<file path="config.mk">
export PLATFORM = asap7
export DESIGN_NAME = mul_4b
export DESIGN_NICKNAME = d
export VERILOG_FILES = /design/src/rtl/mul_4b.sv
export SDC_FILE = /design/constraint.sdc
export NUM_CORES = 1
export LEC_CHECK = 0
export ABC_AREA = 1
export ABC_CLOCK_PERIOD_IN_PS = 290
export CAP_MARGIN = 20
export CORE_AREA = 1 1 9.1 9.3
export CORNER = BC
export DETAILED_ROUTE_END_ITERATION = 6
export DIE_AREA = 0 0 10.1 10.3
export DONT_BUFFER_PORTS = 1
export GPL_TIMING_DRIVEN = 0
export PLACE_DENSITY = 0.52
export SYNTH_ARGS = -nofsm -noshare
export SYNTH_HDL_FRONTEND = slang
export SYNTH_SLANG_ARGS = --single-unit
</file>
<file path="constraint.sdc">
# times in ps, capacitances in fF
create_clock -name clk -period 290 [get_ports clk]
set_clock_uncertainty 5 [all_clocks]
set_input_delay 29 -clock clk [delete_from_list [all_inputs] [get_ports clk]]
set_output_delay 29 -clock clk [all_outputs]
set_load 1 [all_outputs]
</file>
<file path="src/rtl/mul_4b.sv">
// rtl/mul_4b.sv - sequential 4x4 unsigned shift-and-add multiplier
//
// Free-running loop: one LOAD edge samples the operands, four CALC edges
// accumulate one partial product each, and the last CALC edge publishes
// the product. Iterations repeat back to back every 5 clocks.
//
// Ports:
//   clk  in   1  clock, rising edge
//   a    in   4  multiplicand, unsigned, sampled on LOAD edges only
//   b    in   4  multiplier, unsigned, sampled on LOAD edges only
//   z    out  8  registered product a*b, updated on the final CALC edge
//   rst  in   1  synchronous active-high reset, priority over all updates

module mul_4b (
  input  logic       clk,
  input  logic [3:0] a,
  input  logic [3:0] b,
  output logic [7:0] z,
  input  logic       rst
);

  typedef enum logic {
    LOAD = 1'b0,
    CALC = 1'b1
  } state_t;

  state_t     state;
  logic [7:0] areg;
  logic [3:0] breg;
  logic [7:0] acc;
  logic [1:0] cnt;
  logic [7:0] sum;

  // Next accumulator value; the true sum never exceeds 225 so 8 bits suffice.
  assign sum = acc + (breg[0] ? areg : 8'd0);

  always_ff @(posedge clk) begin
    if (rst) begin
      state <= LOAD;
      areg  <= 8'd0;
      breg  <= 4'd0;
      acc   <= 8'd0;
      cnt   <= 2'd0;
      z     <= 8'd0;
    end else begin
      case (state)
        LOAD: begin
          areg  <= {4'b0000, a};
          breg  <= b;
          acc   <= 8'd0;
          cnt   <= 2'd0;
          state <= CALC;
        end
        CALC: begin
          acc  <= sum;
          areg <= areg << 1;
          breg <= breg >> 1;
          cnt  <= cnt + 2'd1;
          // Fourth step: sum already holds the complete product.
          if (cnt == 2'd3) begin
            z     <= sum;
            state <= LOAD;
          end
        end
        default: state <= LOAD;
      endcase
    end
  end

endmodule

</file>
<file path="asap7_excerpts/config.mk">
# Excerpt of asap7/config.mk
# The design's config.mk overrides what is set with ?=.
export DONT_USE_CELLS          = *x1p*_ASAP7* *xp*_ASAP7*
export DONT_USE_CELLS          += SDF* ICG*
export IO_PLACER_H             ?= M4
export IO_PLACER_V             ?= M5
export MIN_ROUTING_LAYER       ?= M2
export MIN_CLK_ROUTING_LAYER   ?= M4
export MAX_ROUTING_LAYER       ?= M7
</file>
<file path="asap7_excerpts/tech.lef">
# Excerpt of asap7/lef/asap7_tech_1x_201209.lef
LAYER M2
  TYPE ROUTING ;
  DIRECTION HORIZONTAL ;
  WIDTH 0.018 ;
  PITCH 0.045 0.036 ;
END M2
LAYER M3
  TYPE ROUTING ;
  DIRECTION VERTICAL ;
  PITCH 0.036 ;
  WIDTH 0.018 ;
END M3
LAYER M4
  TYPE ROUTING ;
  DIRECTION HORIZONTAL ;
  PITCH 0.048 ;
  WIDTH 0.024 ;
END M4
LAYER M5
  TYPE ROUTING ;
  DIRECTION VERTICAL ;
  PITCH 0.048 ;
  WIDTH 0.024 ;
END M5
LAYER M6
  TYPE ROUTING ;
  DIRECTION HORIZONTAL ;
  PITCH 0.064 ;
  WIDTH 0.032 ;
END M6
LAYER M7
  TYPE ROUTING ;
  DIRECTION VERTICAL ;
  PITCH 0.064 ;
  WIDTH 0.032 ;
  TYPE ROUTING ;
  DIRECTION VERTICAL ;
END M7
# Excerpt of asap7/lef/asap7sc7p5t_28_R_1x_220121a.lef
SITE asap7sc7p5t
  CLASS CORE ;
  SIZE 0.054 BY 0.270 ;
END asap7sc7p5t
</file>
<file path="asap7_excerpts/setRC.tcl">
# Excerpt of asap7/setRC.tcl
# kohm/um and fF/um, for estimates until the routed wires are extracted.
set_layer_rc -layer M2 -resistance 4.62311E-02 -capacitance 1.84542E-01
set_layer_rc -layer M3 -resistance 3.63251E-02 -capacitance 1.53955E-01
set_layer_rc -layer M4 -resistance 2.03083E-02 -capacitance 1.89434E-01
set_layer_rc -layer M5 -resistance 1.93005E-02 -capacitance 1.71593E-01
set_layer_rc -layer M6 -resistance 1.18619E-02 -capacitance 1.76146E-01
set_layer_rc -layer M7 -resistance 1.25311E-02 -capacitance 1.47030E-01
set_wire_rc -signal -resistance 3.23151E-02 -capacitance 1.73323E-01
set_wire_rc -clock -resistance 5.13971E-02 -capacitance 1.44549E-01
</file>
<file path="asap7_excerpts/cells.lib">
/* An excerpt, not the whole library; the values are those that the flow read. Cells: for some kinds
   of gate, the type with the most total area after synthesis of run 1. It also covers part of the
   worst setup path after layout of run 1. Some of that path's arcs have their delay table, with
   only the index points near the path's slews and loads. Where several tables fit an arc's edges,
   the slowest sets its delay; tables that set no delay on this path are left out. All files have
   the units and conditions of the first. Everything else is left out. */
/* asap7/lib/NLDM/asap7sc7p5t_AO_RVT_FF_nldm_211120.lib.gz */
library (asap7sc7p5t_AO_RVT_FF_nldm_211120) {
  delay_model : table_lookup;
  capacitive_load_unit (1,ff);
  leakage_power_unit : "1pW";
  time_unit : "1ps";
  voltage_unit : "1V";
  input_threshold_pct_fall : 50;
  input_threshold_pct_rise : 50;
  nom_temperature : 0;
  nom_voltage : 0.77;
  output_threshold_pct_fall : 50;
  output_threshold_pct_rise : 50;
  slew_lower_threshold_pct_fall : 10;
  slew_lower_threshold_pct_rise : 10;
  slew_upper_threshold_pct_fall : 90;
  slew_upper_threshold_pct_rise : 90;
  operating_conditions (PVT_0P77V_0C) {
    process : 1;
    temperature : 0;
    voltage : 0.77;
  }
  lu_table_template (delay_template_7x7_x1) {
    variable_1 : input_net_transition;
    variable_2 : total_output_net_capacitance;
  }
  cell (AOI21x1_ASAP7_75t_R) {
    area : 0.11664;
    leakage_power () {
      value : 80.7926;
    }
    pin (Y) {
      direction : output;
      function : "(!A1 * !B) + (!A2 * !B)";
      max_capacitance : 23.04;
      timing () {
        related_pin : "A2";
        timing_sense : negative_unate;
        timing_type : combinational;
        cell_rise (delay_template_7x7_x1) {
          index_1 ("5, 10, 20");
          index_2 ("0.72, 1.44, 2.88");
          values ( \
            "7.57595, 9.43794, 13.1391", \
            "8.77546, 10.6628, 14.3608", \
            "10.5845, 12.7651, 16.7629" \
          );
        }
      }
    }
    pin (A1) {
      direction : input;
      capacitance : 1.23979;
    }
    pin (A2) {
      direction : input;
      capacitance : 1.08977;
    }
    pin (B) {
      direction : input;
      capacitance : 1.24162;
    }
  }
}
/* asap7/lib/NLDM/asap7sc7p5t_INVBUF_RVT_FF_nldm_220122.lib.gz */
library (asap7sc7p5t_INVBUF_RVT_FF_nldm_211120) {
  lu_table_template (delay_template_7x7_x1) {
    variable_1 : input_net_transition;
    variable_2 : total_output_net_capacitance;
  }
  cell (INVx1_ASAP7_75t_R) {
    area : 0.04374;
    leakage_power () {
      value : 32.6162;
    }
    pin (Y) {
      direction : output;
      function : "!A";
      max_capacitance : 46.08;
      timing () {
        related_pin : "A";
        timing_sense : negative_unate;
        timing_type : combinational;
        cell_rise (delay_template_7x7_x1) {
          index_1 ("5, 10, 20");
          index_2 ("1.44, 2.88");
          values ( \
            "7.10554, 10.9386", \
            "8.77241, 12.5882", \
            "11.5546, 16.0743" \
          );
        }
      }
    }
    pin (A) {
      direction : input;
      capacitance : 0.683716;
    }
  }
}
/* asap7/lib/NLDM/asap7sc7p5t_SIMPLE_RVT_FF_nldm_211120.lib.gz */
library (asap7sc7p5t_SIMPLE_RVT_FF_nldm_250407) {
  lu_table_template (delay_template_7x7) {
    variable_1 : input_net_transition;
    variable_2 : total_output_net_capacitance;
  }
  cell (FAx1_ASAP7_75t_R) {
    area : 0.20412;
    pin (CON) {
      direction : output;
      function : "(!A * !B) + (!A * !CI) + (!B * !CI)";
      max_capacitance : 46.08;
      timing () {
        related_pin : "CI";
        timing_sense : negative_unate;
        timing_type : combinational;
        when : "(A * !B)";
        cell_fall (delay_template_7x7) {
          index_1 ("5, 10, 20");
          index_2 ("1.44, 2.88, 5.76");
          values ( \
            "14.0294, 19.9788, 31.7355", \
            "15.5025, 21.48, 33.2613", \
            "18.5059, 24.4997, 36.3204" \
          );
        }
      }
    }
    pin (SN) {
      direction : output;
      function : "(A * B * !CI) + (A * !B * CI) + (!A * B * CI) + (!A * !B * !CI)";
      max_capacitance : 46.08;
    }
    pin (A) {
      direction : input;
      capacitance : 2.04328;
    }
    pin (B) {
      direction : input;
      capacitance : 2.24198;
    }
    pin (CI) {
      direction : input;
      capacitance : 1.65129;
    }
  }
  cell (NOR2x1_ASAP7_75t_R) {
    area : 0.08748;
    cell_leakage_power : 45.8729;
    leakage_power () {
      value : 45.8729;
    }
    pin (Y) {
      direction : output;
      function : "(!A * !B)";
      max_capacitance : 46.08;
    }
    pin (A) {
      direction : input;
      capacitance : 1.08944;
    }
    pin (B) {
      direction : input;
      capacitance : 1.10419;
    }
  }
}
/* asap7/lib/NLDM/asap7sc7p5t_SEQ_RVT_FF_nldm_220123.lib */
library (asap7sc7p5t_SEQ_RVT_FF_nldm_220123) {
  lu_table_template (delay_template_7x7) {
    variable_1 : input_net_transition;
    variable_2 : total_output_net_capacitance;
  }
  cell (DFFHQNx1_ASAP7_75t_R) {
    area : 0.2916;
    leakage_power () {
      value : 150.698;
    }
    pin (QN) {
      direction : output;
      function : "IQN";
      max_capacitance : 46.08;
      timing () {
        related_pin : "CLK";
        timing_sense : non_unate;
        timing_type : rising_edge;
        cell_rise (delay_template_7x7) {
          index_1 ("20, 40");
          index_2 ("2.88, 5.76, 11.52");
          values ( \
            "46.6707, 55.7888, 71.7458", \
            "50.3807, 59.4977, 75.4545" \
          );
        }
      }
    }
    pin (CLK) {
      direction : input;
      capacitance : 0.52201;
    }
    pin (D) {
      direction : input;
      capacitance : 0.62135;
    }
    ff (IQN,IQNN) {
      clocked_on : "CLK";
      next_state : "!D";
    }
  }
}
</file>
* The excerpt's cells in the synthesized netlist of run 1 *
instances and area
  library cell                   count  total area (um^2)
  DFFHQNx1                       31     9.040
  NOR2x1                         22     1.925
  INVx1                          35     1.531
  AOI21x1                        10     1.166
  FAx1                           1      0.204
  types not in the excerpt (17)  71     8.354
  total                          170    22.220

* Worst setup path after layout of run 1, arc by arc *
Extracted parasitics: loads include the wires, and delays are computed at the effective capacitance, not at the whole load.

start of the path
  path type = register to register
  launch clock arrival = 36.7 ps

arcs
  library cell  arc        edges         wire delay to the input (ps)  input slew (ps)  fanout  load (fF)  arc delay (ps)
  DFFHQNx1      CLK to QN  rise to rise  0.0                           22.3             4       6.28       57.4
  BUFx12f       A to Y     rise to rise  0.4                           46.1             10      15.95      22.4
  NOR2x1        B to Y     rise to fall  1.1                           15.0             2       1.91       11.4
  INVx1         A to Y     fall to rise  0.1                           18.6             1       1.72       12.0
  FAx1          CI to CON  rise to fall  0.1                           15.1             2       2.39       20.9
  NAND3x1       B to Y     fall to rise  0.2                           34.2             3       2.83       24.4
  OAI21x1       A2 to Y    rise to fall  0.2                           29.6             2       2.25       13.1
  AOI21x1       A2 to Y    fall to rise  0.2                           17.5             1       1.12       11.3
  XOR2x2        A to Y     rise to fall  0.1                           13.5             2       2.66       23.4
  AOI21x1       A2 to Y    fall to rise  0.3                           11.8             1       0.81       9.3

end of the path
  data arrival time = 245.5 ps
  required time = 314.6 ps
  setup slack = 69.1 ps

==> flow_summary_export.csv, run 1 <==
group,metric,value,unit
clocking,clock_sinks,31,
grt,grt-ovfl-total,0,
routing,ant_nets,0,
yosys,synthCells,170,
finish,area_growth,18.1,%
setup_path,crit_start,"breg[0]$_SDFF_PP0_",
setup_path,max_stage_delay,57,ps
grt,groute.usage.overall,0.0453,
clocking,clk-insertion-delay-late,37,ps
place,portBuffers,0,
clocking,cts_hold_buf,16,
routing,wl_m4,26,um
clocking,cts-root-buf,"BUFx2",
floorplan,die_h,10.3,um
floorplan,rows,30,
min_path,min_path_type,"in2reg",
yosys,synth_warnings,1,
clocking,cts_made_buffers,5,
yosys,ys_async_sr_fraction,0,
timing,worstMarginPinSlew,50.2,ps
timing,hold_violations,0,
pwr,cellLeakagePower,15.3,nW
yosys,synth_area_per_cell,0.131,um^2
floorplan,coreArea,65.2,um^2
timing,slew_headroom,0.843,
setup_path,cp.arrival,245,ps
yosys,synth.area.top_cells,"DFFHQNx1 41%, NOR2x1 8.7%, INVx1 6.9%",
yosys,synth_nets,181,
yosys,seq_area_frac_synth,0.407,
clocking,cts_resized,0,
flow_run,maxCapViolCount,0,
timing,period_minus_slack,221,ps
clocking,cts_tree,"done",
finish,final_cells,254,
clocking,path_clk_slew,24,ps
floorplan,io_pins,18,
setup_path,required,315,ps
yosys,synthDistinctLibCells,22,
finish,diodes,0,
routing,routedWlPerCell,1.38,um
setup_path,path_cells,"BUFx12f > NOR2x1 > INVx1 > FAx1 > NAND3x1 > OAI21x1 > AOI21x1 > XOR2x2 > AOI21x1",
yosys,ys.flop_type,"DFFHQNx1",
yosys,ys_ff_latch,31,
yosys,synth_area,22.2,um^2
finish,drive_above_1_share,0.258,
timing,finalSetupViolCount,0,
pwr,powerDensity,13100,nW/um^2
yosys,yosysTopAreaCell,"DFFHQNx1",
timing,fmax,4530,MHz
pwr,vdd_ir_drop_max,2270,uV
place,dp_hpwl,269,um
routing,first_pass_iters,2,
yosys,yosysMostFrequentCell,"INVx1",
setup_path,crit_slowest_cell,"DFFHQNx1",
setup_path,worst_path_most_repeated_cell,"AOI21x1",
finish,layout.nets,204,
routing,m3WireLength,166,um
setup_path,worst_setup_path_end_kind,"register",
setup_path,cp_top_family,"flip-flops",
setup_path,path_buf_inv,2,
grt,grt_pass1_wl,597,um
grt,grt_pass1_vias,1420,
setup_path,crit_type,"reg2reg",
routing,wl_m2,150,um
yosys,yosys-top-cells-count,"35 x INVx1, 31 x DFFHQNx1, 22 x NOR2x1, 12 x NAND2x1, 10 x AOI21x1",
routing,drcViolationCount,0,
setup_path,worstPathMaxFanout,10,
place,place_inst,230,
yosys,netlist.area_leader.share,0.407,
outcome,status,"complete, no violations",
timing,tns,0,ps
timing,timing.final.crit_share,0.762,
routing,wirelength,350,um
clocking,post-cts-setup-buffers,0,
setup_path,reg2reg_from,"breg[0]$_SDFF_PP0_",
clocking,htree_levels,2,
min_path,hp-start,"a[0]",
floorplan,die_w,10.1,um
routing,first_iter_violations,4,
floorplan,initial_utilization,0.341,
place,gp_congestion,0.546,
timing,rsz0062_at_grt,"false",
setup_path,start_kind,"register",
routing,vias,1308,
clocking,clock_path_buffers,2,
grt,grt_max_degree,11,
floorplan,die-area,104,um^2
finish,fin_util,0.403,
routing,viasPerCell,5.15,
timing,slew_viol_final,0,
[worst min-delay path, stage by stage]
cell	delay [ps]
BUFx2	10
AND3x1	11
BUFx2	12
[worst paths after layout]
path | endpoint | slack (ps) | cells after the start
max reg2reg | z[6]$_SDFFE_PP0P_ | 69 | 9
max | z[6]$_SDFFE_PP0P_ | 69 | 9
min reg2reg | areg[5]$_SDFF_PP0_ | 34 | 1
min | areg[0]$_SDFF_PP0_ | 6 | 3
[cell type report]
type,instances,area [um^2]
tap,60,1.75
inverter,35,1.53
sequential,31,9.04
buffer,3,0.408
timing repair buffer,16,1.17
clock buffer,8,1.11
multi-input combinational,101,11.2
fill,324,38.9
[cell families after synthesis]
group | Yosys count | synth area share
buffers and inverters | 38 | 0.0873
and+or+nand+nor | 55 | 0.243
DFF | 31 | 0.407
AOI/OAI and AO/OA | 35 | 0.181
xor gates and xnor gates | 10 | 0.0728
adders and majority gates | 1 | 0.00919
[power breakdown]
| group | switching, mW | total [mW] | internal [mW] |
|---|---|---|---|
| logic | 0.0106 | 0.0204 | 0.00972 |
| registers | 0.00401 | 0.168 | 0.164 |
| clock network | 0.0594 | 0.156 | 0.0963 |
| total | 0.0740 | 0.344 | 0.270 |
[state kept, by name (all words and copies together) (netlist names)]
signal	cells
acc	8
areg	8
z	8
state	1
cnt	2
breg	4
[through the flow]
step	worst slack, ps	area (um^2)	power, mW	hold slack [ps]
4_1_cts	66.6	26.2	0.346	5.59
3_3_place_gp	67.6	24.0	0.190	24.9
2_1_floorplan	80.2	22.2	0.188	24.5
5_1_grt	57.7	26.2	0.352	4.17
3_5_place_dp	65.8	24.0	0.190	24.8
6_report	69.1	26.2	0.344	6.35
[placed cells by master (no fill, tap or decap), drive strengths merged]
cell and n:
AND3 4, AO22 7, FA 1, NOR3 2, DFFHQN 31, NOR2 25, OAI21 9, XNOR2 2
NAND3 2, AO32 3, OA21 1, AO21 5, AOI21 10, BUF 27, INV 35, AND2 8
NAND2 14, XOR2 8
[per-layer routing]
metal,GRT usage,part of all wire
M3,0.0889,0.47
M4,0.0251,0.074
M7,0,0
M6,0,0
M2,0.0955,0.43
M5,0.0115,0.020
Power figures use the tool's default switching activity.
==> inputs of run 2 (changes only) <==
Settings changed: ABC_AREA 1 to 0, ABC_CLOCK_PERIOD_IN_PS 290 to 230, CORE_AREA 1 1 9.1 9.3 to 1 1 9.2 9.4, DIE_AREA 0 0 10.1 10.3 to 0 0 10.2 10.4, PLACE_DENSITY 0.52 to 0.51.
Clock period 290 ps to 230 ps, I/O delays scaled along.
==> flow_summary_export.csv, run 2 <==
group,metric,value,unit
setup_path,reg2reg_from,"breg[0]$_SDFF_PP0_",
place,portBuffers,0,
clocking,clk-insertion-delay-late,37,ps
yosys,netlist.area_leader.share,0.401,
floorplan,initial_utilization,0.342,
routing,routedWlPerCell,1.41,um
pwr,vdd_ir_drop_max,3060,uV
min_path,whs_endpoint,"areg[7]$_SDFF_PP0_",
yosys,ys.flop_type,"DFFHQNx1",
yosys,ys_ff_latch,31,
place,dp_hpwl,274,um
yosys,yosysTopAreaCell,"DFFHQNx1",
yosys,synth_area_per_cell,0.137,um^2
routing,ant_nets,0,
flow_run,maxCapViolCount,0,
grt,grt_max_degree,12,
floorplan,die_w,10.2,um
finish,diodes,0,
min_path,hp-start,"rst",
yosys,synth_warnings,1,
timing,period_minus_slack,228,ps
clocking,clock_sinks,31,
routing,vias,1451,
timing,worstMarginPinSlew,46.0,ps
setup_path,worst_setup_path_end_kind,"register",
clocking,clock_path_buffers,2,
place,placed_area,24.5,um^2
setup_path,rrSetupSlack,2,ps
routing,viasPerCell,5.62,
timing,fmax,4390,MHz
timing,timing.final.crit_share,0.990,
finish,fin_util,0.408,
setup_path,worstPathMaxFanout,3,
floorplan,io_pins,18,
setup_path,required,255,ps
grt,grt-ovfl-total,0,
timing,slew_viol_final,0,
floorplan,rows,30,
routing,wirelength,363,um
finish,mostFrequentLayoutCells,"31 x BUFx2, 31 x DFFHQNx1, 18 x INVx1",
finish,top_regs,"acc (8), areg (8), z (8)",
floorplan,coreArea,66.0,um^2
clocking,cts_made_buffers,5,
yosys,yosysMostFrequentCell,"DFFHQNx1",
setup_path,start_kind,"register",
clocking,path_clk_slew,23,ps
yosys,yosys-top-cells-count,"31 x DFFHQNx1, 18 x INVx1, 10 x NOR2x1, 10 x OR2x2, 9 x XNOR2x2",
finish,area_growth,19.4,%
timing,rsz0062_at_grt,"true",
yosys,synthCells,165,
finish,drive_above_1_share,0.460,
timing,slew_headroom,0.856,
yosys,synth_nets,176,
yosys,seq_area_frac_synth,0.401,
setup_path,reg2reg_depth,9,
setup_path,cp.arrival,253,ps
floorplan,die-area,106,um^2
grt,grt_pass1_wl,619,um
routing,first_pass_iters,2,
grt,groute.usage.overall,0.0458,
place,gp_congestion,0.496,
clocking,cts-root-buf,"BUFx2",
pwr,total_power,0.389,mW
timing,tns,0,ps
grt,grt_pass1_vias,1450,
yosys,synthDistinctLibCells,33,
pwr,powerDensity,14400,nW/um^2
routing,drcViolationCount,0,
finish,final_area,27.0,um^2
setup_path,r2r_end,"z[6]$_SDFFE_PP0P_",
setup_path,crit_type,"reg2reg",
yosys,synth_area,22.6,um^2
min_path,worstHoldPathCells,3,
outcome,status,"complete, no violations",
min_path,min_path_type,"in2reg",
finish,layout.nets,208,
timing,finalSetupViolCount,0,
floorplan,die_h,10.4,um
timing,hold_violations,0,
yosys,synth.area.top_cells,"DFFHQNx1 40%, XNOR2x2 6.4%, NOR2x1 3.9%",
yosys,ys_async_sr_fraction,0,
routing,first_iter_violations,33,
clocking,htree_levels,2,
clocking,cts_tree,"done",
timing,hold_ws,4.82,ps
pwr,cellLeakagePower,17.2,nW
-- run 2: kinds of logic after synthesis --
logic type / count (synthesis) / share of synthesized area
buffers and inverters: 28 / 0.0756
flip-flops: 31 / 0.401
AO/OA/AOI/OAI: 34 / 0.181
AND/OR/NAND/NOR: 55 / 0.223
XOR/XNOR: 13 / 0.0937
adder cells (fa/ha/maj): 4 / 0.0265
-- run 2: how the worst max path moves through the flow --
stage	from	endpoint	slack, ps	cells past startpoint
after floorplan	breg[0]$_SDFF_PP0_	z[6]$_SDFFE_PP0P_	-10	10
after global placement	breg[0]$_SDFF_PP0_	z[6]$_SDFFE_PP0P_	-24	10
after detailed placement	breg[0]$_SDFF_PP0_	z[6]$_SDFFE_PP0P_	-26	10
after CTS	breg[0]$_SDFF_PP0_	z[6]$_SDFFE_PP0P_	-3	9
after global routing	breg[0]$_SDFF_PP0_	z[6]$_SDFFE_PP0P_	-5	9
final	breg[0]$_SDFF_PP0_	z[6]$_SDFFE_PP0P_	2	9
-- run 2: timing repair --
action	in CTS	in global routing
gates resized for setup	1	0
setup buffers	4	4
hold buffers	17	2
pin swaps	7	4
endpoints found under the setup margin	4	2
endpoints found under the hold margin	12	2
-- run 2: per-stage QoR --
| stage | setup WS, ps | std cells |
|---|---|---|
| 3_3_place_gp | -24.1 | 225 |
| 5_1_grt | -4.94 | 258 |
| 4_1_cts | -3.44 | 252 |
| 3_5_place_dp | -26.4 | 225 |
| 6_report | 2.29 | 258 |
| 2_1_floorplan | -10.0 | 165 |
-- run 2: layout make-up --
cell class	instances	area (um^2)
multi-input cells	106	11.8
inverters	18	0.787
plain buffers	8	0.714
repair buffers	27	2.08
flip-flops and latches	31	9.04
fillers	331	39.1
clock buffers	8	0.744
well taps	60	1.75
-- run 2: worst max-delay path, stage by stage (launching register included) --
cell,delay [ps]
DFFHQNx1,43
BUFx3,17
OR3x2,25
FAx1,21
INVx1,17
OR3x1,23
AND4x1,15
AO21x1,21
NAND3x1,15
AO32x1,19
-- run 2: power breakdown --
part           leakage (nW)  switching [mW]  internal, mW
Clock                 0.533          0.0696        0.0694
Combinational          11.6          0.0174        0.0205
Sequential             5.06         0.00508         0.207
-- run 2: per-layer routing --
layer	wire [um]	part of all wire	vias to the layer above	global-route usage
M1	-	-	611	-
M2	144	0.40	778	0.0962
M3	187	0.52	48	0.0937
M4	21	0.058	14	0.0212
M5	10	0.028	0	0.0122
M6	0	0	0	0
M7	0	0	-	0
